### src/rtl/dkey_checker.sv
// Unlock side of the dkey button protocol: debounced digit entry, key compare, learn mode.
// Optional lockout/ALARM behaviour is enabled by defining DKEY_LOCKOUT_EN.

module dkey_debounce #(
  parameter int DEB_COUNT = 120000
) (
  input  logic clk,
  input  logic rst_n,
  input  logic level,
  output logic press
);
  localparam int W = $clog2(DEB_COUNT + 1);

  logic         stable;
  logic [W-1:0] cnt;

  // stable flips only after DEB_COUNT consecutive cycles at the opposite level
  always_ff @(posedge clk or negedge rst_n) begin
    if (!rst_n) begin
      stable <= 1'b1;
      cnt    <= '0;
      press  <= 1'b0;
    end else begin
      press <= 1'b0;
      if (level != stable) begin
        if (cnt == W'(DEB_COUNT - 1)) begin
          stable <= level;
          cnt    <= '0;
          press  <= ~level;
        end else begin
          cnt <= cnt + 1'b1;
        end
      end else begin
        cnt <= '0;
      end
    end
  end
endmodule

### config.mk
export PLATFORM = asap7
export DESIGN_NAME = dkey_debounce
export DESIGN_NICKNAME = d
export VERILOG_FILES = /design/src/rtl/dkey_checker.sv
export SDC_FILE = /design/constraint.sdc
export NUM_CORES = 1
export LEC_CHECK = 0
export ABC_AREA = 1
export CORE_MARGIN = 2.5
export CORE_UTILIZATION = 40
export CORNER = BC
export CTS_CLUSTER_SIZE = 20
export DETAILED_ROUTE_END_ITERATION = 16
export DONT_BUFFER_PORTS = 1
export GPL_ROUTABILITY_DRIVEN = 0
export GPL_TIMING_DRIVEN = 0
export PLACE_DENSITY = 0.56
export SETUP_SLACK_MARGIN = 15.0
export SLEW_MARGIN = 10
export SYNTH_ARGS = -nofsm -noshare
export SYNTH_HDL_FRONTEND = slang
export SYNTH_SLANG_ARGS = --single-unit
### constraint.sdc
# times in ps, capacitances in fF
create_clock -name clk -period 215 [get_ports clk]
set_input_delay 10.75 -clock clk [delete_from_list [all_inputs] [get_ports clk]]
set_output_delay 10.75 -clock clk [all_outputs]
set_load 1 [all_outputs]
Yosys cells after proc, flatten, opt, wreduce, memory -nomap -nowiden
Index checks and enable logic that the tools add are counted.
{ "word_totals": {"out_inout_bits": 1, "in_bits": 3, "elab_cells": 12, "regBits": 19} }
{ "classes": {"mux": 4, "eq_ne": 2, "n_addsub": 1, "n_reduce_logical": 1, "n_bitwise": 1} }
{ "op_table": {"columns": ["op", "count"], "rows": [
  ["17-bit two-way mux", 2],
  ["17-bit by 1-bit adder with 17-bit output (second input constant)", 1],
  ["17-bit == test (second input constant)", 1],
  ["1-bit two-way mux", 2],
  ["2-bit AND reduction", 1],
  ["1-bit inequality test", 1],
  ["1-bit inverter", 1]
]} }

Logic depth before layout (Yosys ltp)
Gate-level depths: netlist of the first run.
{ "depth": {"depth_word": 3, "depth_mapped": 8, "mapped_depth_nobuf": 7} }

Worst setup path after synthesis of the first run
OpenSTA, ideal clock, no wires.
{ "synth_timing": {"path_kind": "register -> register", "start": "register cnt[0]", "end": "register cnt[15]", "stages_incl_launch_ff": 7, "arrival_time_ps": 151.2, "synth_period_minus_slack_ps": 166.2, "required_ps": 200.0, "setup_slack_ps": 48.8, "setup_ps": 15.0, "n_path_buf": 0, "cell_sequence": "DFFASRHQNx1 > NOR2x2 > NAND2x2 > NOR2x1 > NAND2x1 > XNOR2x2 > NOR2x1"} }
{ "synth_via": {"elab_chain_len": 3, "elab_cells_between_ends": 4, "cone_classes": "1 x add/sub; 1 x eq/ne; 2 x mux"} }
{ "synth_rtl": {"columns": ["item", "line_no", "text"], "rows": [
  ["start, declared", "15", "logic [W-1:0] cnt;"],
  ["start signal, assigned", "31", "cnt <= cnt + 1'b1;"],
  ["17-bit by 1-bit adder with 17-bit output or 17-bit == test (tied branches)", "31, 26", null],
  ["17-bit two-way mux *", "26", "if (cnt == W'(DEB_COUNT - 1)) begin"],
  ["17-bit two-way mux *", "25", "if (level != stable) begin"]
]} }
Mark *: on every way between the ends. The rest lies on a longest branch, timed or not.
A chain may end at the register's enable or synchronous reset.

Worst setup path after layout of the first run
Ends and elaborated chain as after synthesis.

==> run metrics, run 1 <==
status=completed; post-synth design cell area=around 17 um^2; Reg2Reg Setup Slack=35 ps; Inst Count DP=186; Placement Setup Slack=approximately 40 ps; M2 wire length=110 um; P per Cell Area=between 10000 and 15000 nW/um^2; DRT Wirelength=roughly 270 um; Worst Hold Class=in -> reg; routed vias/inst=~5.0; VDD IR max=3.938 mV; vias in the first global route=between 900 and 1000; CP endpoint kind=flop; min Tclk post-route=roughly 180 ps; DRC=0; global route overflow=0; Netlist cell types=20; f_max=around 5.6 GHz; Yosys warnings=1; final hold vios=0; post-synthesis adder-cell area fraction=0%; hold path start=level; WS Path Type=reg -> reg; Top cell by count, worst path=NOR2x1; Total Nets Final=158; WL/cell=approximately 1.3 um; overall die height=roughly 12 um; core region area=roughly 40 um^2; total vias in the final route=a little under 1000; reg2reg start=cnt[0]; crit path launch type=flop; TritonCTS clock tree=built; Post-Syn Instances=about 120; Synth area leader=DFFASRHQNx1; htree depth=1; clk sink count=19; ratio of cells with drive above 1 in the final layout=22.08%; Avg Inst Size Synth=0.1415 um^2; Finish-stage setup viols=0; CP Data Required Time=roughly 240 ps; first-pass GRT wire length=between 400 and 500 um; total CTS buffers=3; CTS resizes=0; IO Pins=4; clock-pin slew on the worst setup and hold paths=around 25 ps; Std-Cell Rows=23; initial core utilization=roughly 43%; utilization after layout=about half; largest family of logic cells by synthesized area=simple AND/OR/NAND/NOR gates; Post-CTS Hold Buffers=10; critical-path cell list=NOR2x2 > NAND2x2 > NOR2x1 > NAND2x1 > XNOR2x2 > NOR2x1; clock skew=2.942 ps; wire length on M4=16 um; worst relative slew slack=81.44%; Async SR Flop Fraction=between 90% and 100%; Antenna diodes=0; CP peak stage delay=around 56 ps; Buffers on Ports=0; Setup Buffers After CTS=0; Final TNS setup=0 ps; Final ANT Viol Nets=0; largest net degree at the start of global routing=19; RR Endpoint=cnt[15]; iteration-0 DRC count of the detailed router=12; unrepaired setup endpoints after global routing=false; uppermost layer routed=M5; Area Overhead vs Synth=19.17%; Compound-Gate Fraction of Synth Area=under 10%; commonest non-fill, non-tap cell in the layout=NOR2x1; Die Footprint=133.8 um^2; max-capacitance violation count=0; Top FF cell, synth=DFFASRHQNx1; Final Worst Setup Slack=35.19 ps; HPWL after DPL=a little under 200 um; Non-Filler Instances=200; Tcrit/Tclk final=between 80 and 90%; WL M3=131 um; WHS Path Cells=3; #FFs+latches synth=19; sequential fraction of the synthesis area=between 40% and 50%; Clock Tree Buf Depth=2; commonest non-fill, non-tap cells in the layout=27 x NOR2x1, 19 x DFFASRHQNx1, 19 x TIEHIx1; worst-path fanout max=4; Worst Setup SP=cnt[0]; reg2reg path depth=6; hold_ws=roughly 3.6 ps; CTS root buffer=BUFx2; Yosys top cell area share=approximately two fifths; XOR/XNOR share of the synthesized area=roughly 5.6%; clock latency at the later pin of the worst-skew pair=34 ps; GRT Total Usage=about 2.5%; Arr. time, crit path=just over 200 ps; Slew Viols, Final=0; Synth area leaders=DFFASRHQNx1 42%, NOR2x1 14%, NAND2x1 8.1%; Slew @ Worst Pin=slightly below 60 ps; crit path max-delay cell type=DFFASRHQNx1; post-synthesis simple-gate area fraction=between 40% and 50%; DR pass1 iterations=2; Static Leak=8.664 nW; Hold Path Sink=cnt[13]; Die Span X=between 10 and 15 um
## synth_stat cells (4+ instances only)
| master | n |
|---|---|
| AOI21x1 | 4 |
| NOR2x1 | 27 |
| NAND2x2 | 4 |
| XOR2x2 | 4 |
| AND3x1 | 5 |
| NAND2x1 | 16 |
| INVx1 | 17 |
| DFFASRHQNx1 | 19 |
| NOR2x2 | 4 |
| NAND3x1 | 4 |
## worst max-delay path, delay by kind of cell (launching register included)
family	cells	cell delay, ps
simple gates	5	82
flops	1	56
xor+xnor	1	28
## logic make-up (layout without fill, tap and decap cells)
group / count (synthesis) / after routing
AND/OR/NAND/NOR: 69 / 69
buffers and inverters: 18 / 32
XOR/XNOR: 6 / 6
flip-flops: 19 / 19
other: 1 / 19
AO/OA/AOI/OAI: 9 / 9
## metal layers
metal  vias up  track usage (%)
M2         541            5.633
M6           0                0
M7           -                0
M1         414                -
M4           8           0.7981
M3          31            4.938
M5           0           0.7541
## cell type report
| class | count | area [um^2] |
|---|---|---|
| Clock buffer | 4 | 0.4520 |
| Tap cell | 46 | 1.341 |
| Buffer | 1 | 0.08748 |
| Sequential cell | 19 | 7.203 |
| Tie cell | 19 | 0.8311 |
| Inverter | 17 | 0.7436 |
| Timing Repair Buffer | 10 | 0.7290 |
| Multi-Input combinational cell | 84 | 9.185 |
| Fill cell | 217 | 19.67 |
## state kept, by name (all words and copies together), names as in the netlist
| register | count |
|---|---|
| cnt | 17 |
| press | 1 |
| stable | 1 |
## worst max path at each step
stage,to,cells past startpoint
final,cnt[15],6
after global routing,cnt[14],6
after CTS,cnt[15],6
after detailed placement,cnt[15],6
after global placement,cnt[15],6
after floorplan,cnt[15],6
## report_power, final
group / total, mW / internal (mW) / switching, mW
Clock: 0.0932 / 0.0504 / 0.0429
Sequential: 0.0858 / 0.0809 / 0.00490
Combinational: 0.0296 / 0.00970 / 0.0199
## per-stage QoR
| stage | cell area, um^2 | total power [mW] |
|---|---|---|
| 2_1_floorplan | 18.05 | 0.1092 |
| 3_3_place_gp | 19.39 | 0.1114 |
| 3_5_place_dp | 19.39 | 0.1117 |
| 4_1_cts | 20.57 | 0.2111 |
| 5_1_grt | 20.57 | 0.2174 |
| 6_report | 20.57 | 0.2086 |
Note: power is estimated with default switching activity, not from simulation.
==> inputs of run 2 (changes only) <==
- clock period: 215 -> 170 ps (I/O delays scaled with it)
==> run 2 against run 1 <==
Sequential share of layout area down 3.1 points. Total power up 15%. Largest power group is now registers. Critical path depth is the same. Die area did not move. Flip-flop and latch count stayed put. Critical endpoint unchanged. Combinational power is 57% higher. Cell area increased by 9.8%. Cell count grew 11%.
==> run metrics, run 2 (synthesis results as in run 1) <==
TritonCTS clock tree=built; Std-Cell Rows=23; DRT Wirelength=slightly below 300 um; status=completed; core region area=between 40 and 50 um^2; commonest non-fill, non-tap cells in the layout=25 x NOR2x1, 22 x BUFx3, 19 x DFFASRHQNx1, 19 x TIEHIx1, 16 x INVx1; VDD IR max=~3.3 mV; worst-path fanout max=4; CP endpoint kind=flop; clock skew=between 2 and 3 ps; P per Cell Area=around 11000 nW/um^2; clock latency at the later pin of the worst-skew pair=~34 ps; Biggest register=cnt; min Tclk post-route=167.8 ps; Reg2Reg Setup Slack=between 2 and 2.5 ps; Finish-stage setup viols=0; WL/cell=roughly 1.3 um; f_max=between 5 and 6 GHz; global route overflow=0; commonest non-fill, non-tap cell in the layout=NOR2x1; DR pass1 iterations=3; crit path launch type=flop; CTS root buffer=BUFx2; utilization after layout=between 50% and 60%; Final TNS setup=0 ps; Worst Hold Class=in -> reg; Arr. time, crit path=approximately 190 ps; Antenna diodes=0; hold_ws=~1.2 ps; WS Path Type=reg -> reg; worst relative slew slack=80.35%; crit path max-delay cell type=DFFASRHQNx1; first-pass GRT wire length=a little under 500 um; Buffers on Ports=0; final hold vios=0; unrepaired setup endpoints after global routing=true; max FFs per register=17; CP Data Required Time=~190 ps; multi-input logic area=~9.4 um^2; register area=7.203 um^2; routed vias/inst=a little under 5; HPWL after DPL=between 200 and 250 um; Die Span X=11.57 um; DRC=0; biggest regs=cnt x17, press x1, stable x1; Area Overhead vs Synth=30.83%; Slew Viols, Final=0; ratio of cells with drive above 1 in the final layout=between 30% and 40%; CP peak stage delay=51 ps; clock-pin slew on the worst setup and hold paths=25 ps; CP delay by family, top=simple AND/OR/NAND/NOR gates; initial core utilization=42.90%; htree depth=1; largest net degree at the start of global routing=19; Clock Tree Buf Depth=2; clk sink count=19; crit path buf inv count=0; Total Nets Final=around 180; GRT Total Usage=2.816%; Die Footprint=approximately 130 um^2; overall die height=roughly 12 um; critical-path cell list=NOR2x2 > NAND2x2 > NOR2x2 > NAND2x2 > XNOR2x2 > NOR2x1; total vias in the final route=between 1000 and 1500; IO Pins=4; Final ANT Viol Nets=0; iteration-0 DRC count of the detailed router=18; Tcrit/Tclk final=~99%; vias in the first global route=roughly 1000; max-capacitance violation count=0; total CTS buffers=3; FILL cells=between 200 and 250; total power=around 0.24 mW; Slew @ Worst Pin=approximately 63 ps; Static Leak=11.73 nW
## run 2: changes by cell type in the layout (fill, tap and decap cells not counted), sizes merged
cell / change
BUF: +21
## run 2: worst min-delay path, stage by stage
cell     delay [ps]
XNOR2x2          26
OAI21x1           8
AOI21x1           6
## run 2: final cells by class
type / count / area share (%)
inverter: 17 / 3.422
multi-input combinational: 84 / 41.70
clock buffer: 4 / 1.291
buffer: 1 / 0.3873
tie: 19 / 3.680
tap: 46 / 5.939
timing repair buffer: 31 / 11.68
sequential: 19 / 31.89
## run 2: what timing repair did
| item | 4_1_cts | 5_1_grt |
|---|---|---|
| setup buffers | 11 | 11 |
| pin swaps | 10 | 16 |
| resized for setup | 3 | 2 |
| hold buffers | 9 | 0 |
| setup endpoints to repair | 11 | 14 |
| endpoints found under the hold margin | 21 | 0 |
## run 2: stage by stage
stage          setup WS [ps]  std cells  cell area (um^2)
6_report               2.178        221             22.58
5_1_grt               -2.389        221             22.58
4_1_cts                1.879        210             21.51
3_5_place_dp          -5.168        186             19.45
3_3_place_gp          -4.025        186             19.45
2_1_floorplan          6.874        140             18.11
## run 2: layer usage
layer	global-route usage [%]	wire (um)	vias to the layer above
M7	0	0	-
M2	6.178	124	609
M1	-	-	456
M3	5.679	147	25
M5	0.7240	4	0
M4	1.035	17	5
M6	0	0	0
## run 2: final timing paths
kind / start / end / cells past startpoint
setup / recovery: cnt[1] / cnt[15] / 6
hold / removal: level / cnt[13] / 3
setup reg to reg: cnt[1] / cnt[15] / 6
hold reg to reg: cnt[13] / cnt[13] / 1
max in group asynchronous: rst_n / cnt[13] / 5
min in group asynchronous: rst_n / stable / 5
## run 2: where the power goes
group          internal (mW)  switching [mW]
registers              0.102         0.00512
logic                 0.0181          0.0285
clock network         0.0315          0.0535
total                  0.152          0.0871
==> inputs of run 3 (changes only) <==
==> constraint.sdc (replaced) <==
# times in ps, capacitances in fF
create_clock -name clk -period 170 [get_ports clk]
set_input_delay 25.5 -clock clk [delete_from_list [all_inputs] [get_ports clk]]
set_output_delay 25.5 -clock clk [all_outputs]
set_load 1 [all_outputs]
==> run 3 against run 2 <==
First-iteration DRC count is 28% lower. Non-clock buffer count fell by 3. Wire length decreased by 0.68%. Core utilization is 0.25 points lower. Die area did not move. Global-route usage hardly changed. Clock power is 1% lower. Sequential share of layout area grew 0.14 points. Critical endpoint unchanged. Largest cell class unchanged. Largest power group unchanged. Highest routed layer unchanged.
==> run metrics, run 3 (synthesis results as in run 1) <==
Std-Cell Rows=23; routed vias/inst=just under 5; HPWL after DPL=just over 200 um; DRC=0; Total Nets Final=between 150 and 200; Placement Setup Slack=-5.168 ps; global route overflow=0; DRT Wirelength=~290 um; Die Span X=approximately 12 um; status=completed; clock latency at the later pin of the worst-skew pair=around 34 ps; Seq pwr share=45.7%; max-capacitance violation count=0; CP endpoint kind=flop; final hold vios=0; critical-path cell list=NOR2x2 > NAND2x2 > NOR2x2 > NAND2x2 > XNOR2x2 > NOR2x1; Worst Hold Class=in -> async; Finish-stage setup viols=0; overall die height=11.57 um; total CTS buffers=3; power share of the clock group=a little over a third; hold_ws=8.286 ps; core region area=just over 40 um^2; commonest non-fill, non-tap cells in the layout=25 x NOR2x1, 24 x BUFx3, 19 x DFFASRHQNx1, 19 x TIEHIx1, 14 x INVx1; total vias in the final route=roughly 1100; WL/cell=about 1.3 um; f_max=5.972 GHz; P per Cell Area=10460 nW/um^2; ratio of cells with drive above 1 in the final layout=between 30% and 40%; clock skew=between 2 and 3 ps; Slew @ Worst Pin=approximately 65 ps; CP peak stage delay=around 50 ps; htree depth=1; commonest non-fill, non-tap cell in the layout=NOR2x1; Biggest register=cnt; unrepaired setup endpoints after global routing=true; clock-pin slew on the worst setup and hold paths=24 ps; Antenna diodes=0; first-pass GRT wire length=481 um; Clock Tree Buf Depth=2; Buffers on Ports=0; Arr. time, crit path=189 ps; biggest regs=cnt x17, press x1, stable x1; initial core utilization=a little over two fifths; Final Worst Setup Slack=2.551 ps; Switching Share=36.25%; clk sink count=19; worst-path fanout max=4; min Tclk post-route=about 170 ps; TritonCTS clock tree=built; worst relative slew slack=79.79%; vias in the first global route=1036; Final TNS setup=0 ps; crit path launch type=flop; IO Pins=4; Slew Viols, Final=0; max FFs per register=17; Inst Count DP=186; internal power=0.1500 mW; CTS root buffer=BUFx2; DR pass1 iterations=2; crit path max-delay cell type=DFFASRHQNx1; crit path buf inv count=0; Comb pwr share=18.7%; Non-Filler Instances=~220; CP Data Required Time=roughly 190 ps; iteration-0 DRC count of the detailed router=13; CP delay by family, top=simple AND/OR/NAND/NOR gates; Final ANT Viol Nets=0; GRT Total Usage=under 10%; VDD IR max=3.231 mV; Tcrit/Tclk final=a little over nine tenths; total power=~0.24 mW; Static Leak=about 12 nW; Reg2Reg Setup Slack=about 2.6 ps; Area Overhead vs Synth=30.23%; Die Footprint=~130 um^2; Net Switching=0.08527 mW; WS Path Type=reg -> reg; largest net degree at the start of global routing=20
[run 3: final cells by class]
type                    instances  area (um^2)
plain buffers                   1      0.08748
clock buffers                   4       0.2916
fillers                       227        17.76
inverters                      17       0.8019
multi-input cells              84        9.477
flip-flops and latches         19        7.203
well taps                      46        1.341
tie cells                      19       0.8311
repair buffers                 28        2.449
[run 3: final timing paths]
path | end | cells past startpoint | start
setup reg to reg | cnt[15] | 6 | cnt[1]
hold / removal | cnt[2] | 2 | rst_n
min in group clk | press | 3 | level
max in group asynchronous | stable | 2 | rst_n
setup / recovery | cnt[15] | 6 | cnt[1]
hold reg to reg | cnt[13] | 1 | cnt[13]
[run 3: layer usage]
| metal | part of all wire [%] | routed length [um] | vias up | global-route usage (%) |
|---|---|---|---|---|
| M6 | 0 | 0 | 0 | 0 |
| M3 | 52 | 152 | 20 | 5.701 |
| M2 | 41 | 121 | 606 | 5.944 |
| M4 | 4.8 | 14 | 5 | 1.035 |
| M7 | 0 | 0 | - | 0 |
| M5 | 1.4 | 4 | 0 | 0.7240 |
| M1 | - | - | 450 | - |
[run 3: power by group through the flow]
stage | combinational (mW) | clock (mW) | sequential (mW)
6_report | 0.0441 | 0.0838 | 0.107
3_5_place_dp | 0.0295 | 0 | 0.112
4_1_cts | 0.0417 | 0.0867 | 0.107
5_1_grt | 0.0466 | 0.0917 | 0.108
2_1_floorplan | 0.0268 | 0 | 0.111
3_3_place_gp | 0.0291 | 0 | 0.112
[run 3: through the flow]
stage | utilization, % | cell area (um^2)
5_1_grt | 55.87 | 22.48
3_5_place_dp | 48.33 | 19.45
2_1_floorplan | - | 18.11
4_1_cts | 52.54 | 21.14
3_3_place_gp | 48.33 | 19.45
6_report | 55.87 | 22.48
[run 3: timing repair]
action                     in CTS  in global routing
gates resized for setup         3                  5
setup buffers                  11                 13
hold buffers                    4                  0
pin swaps                      10                 21
hold endpoints to repair       21                  0
setup endpoints to repair      11                 14
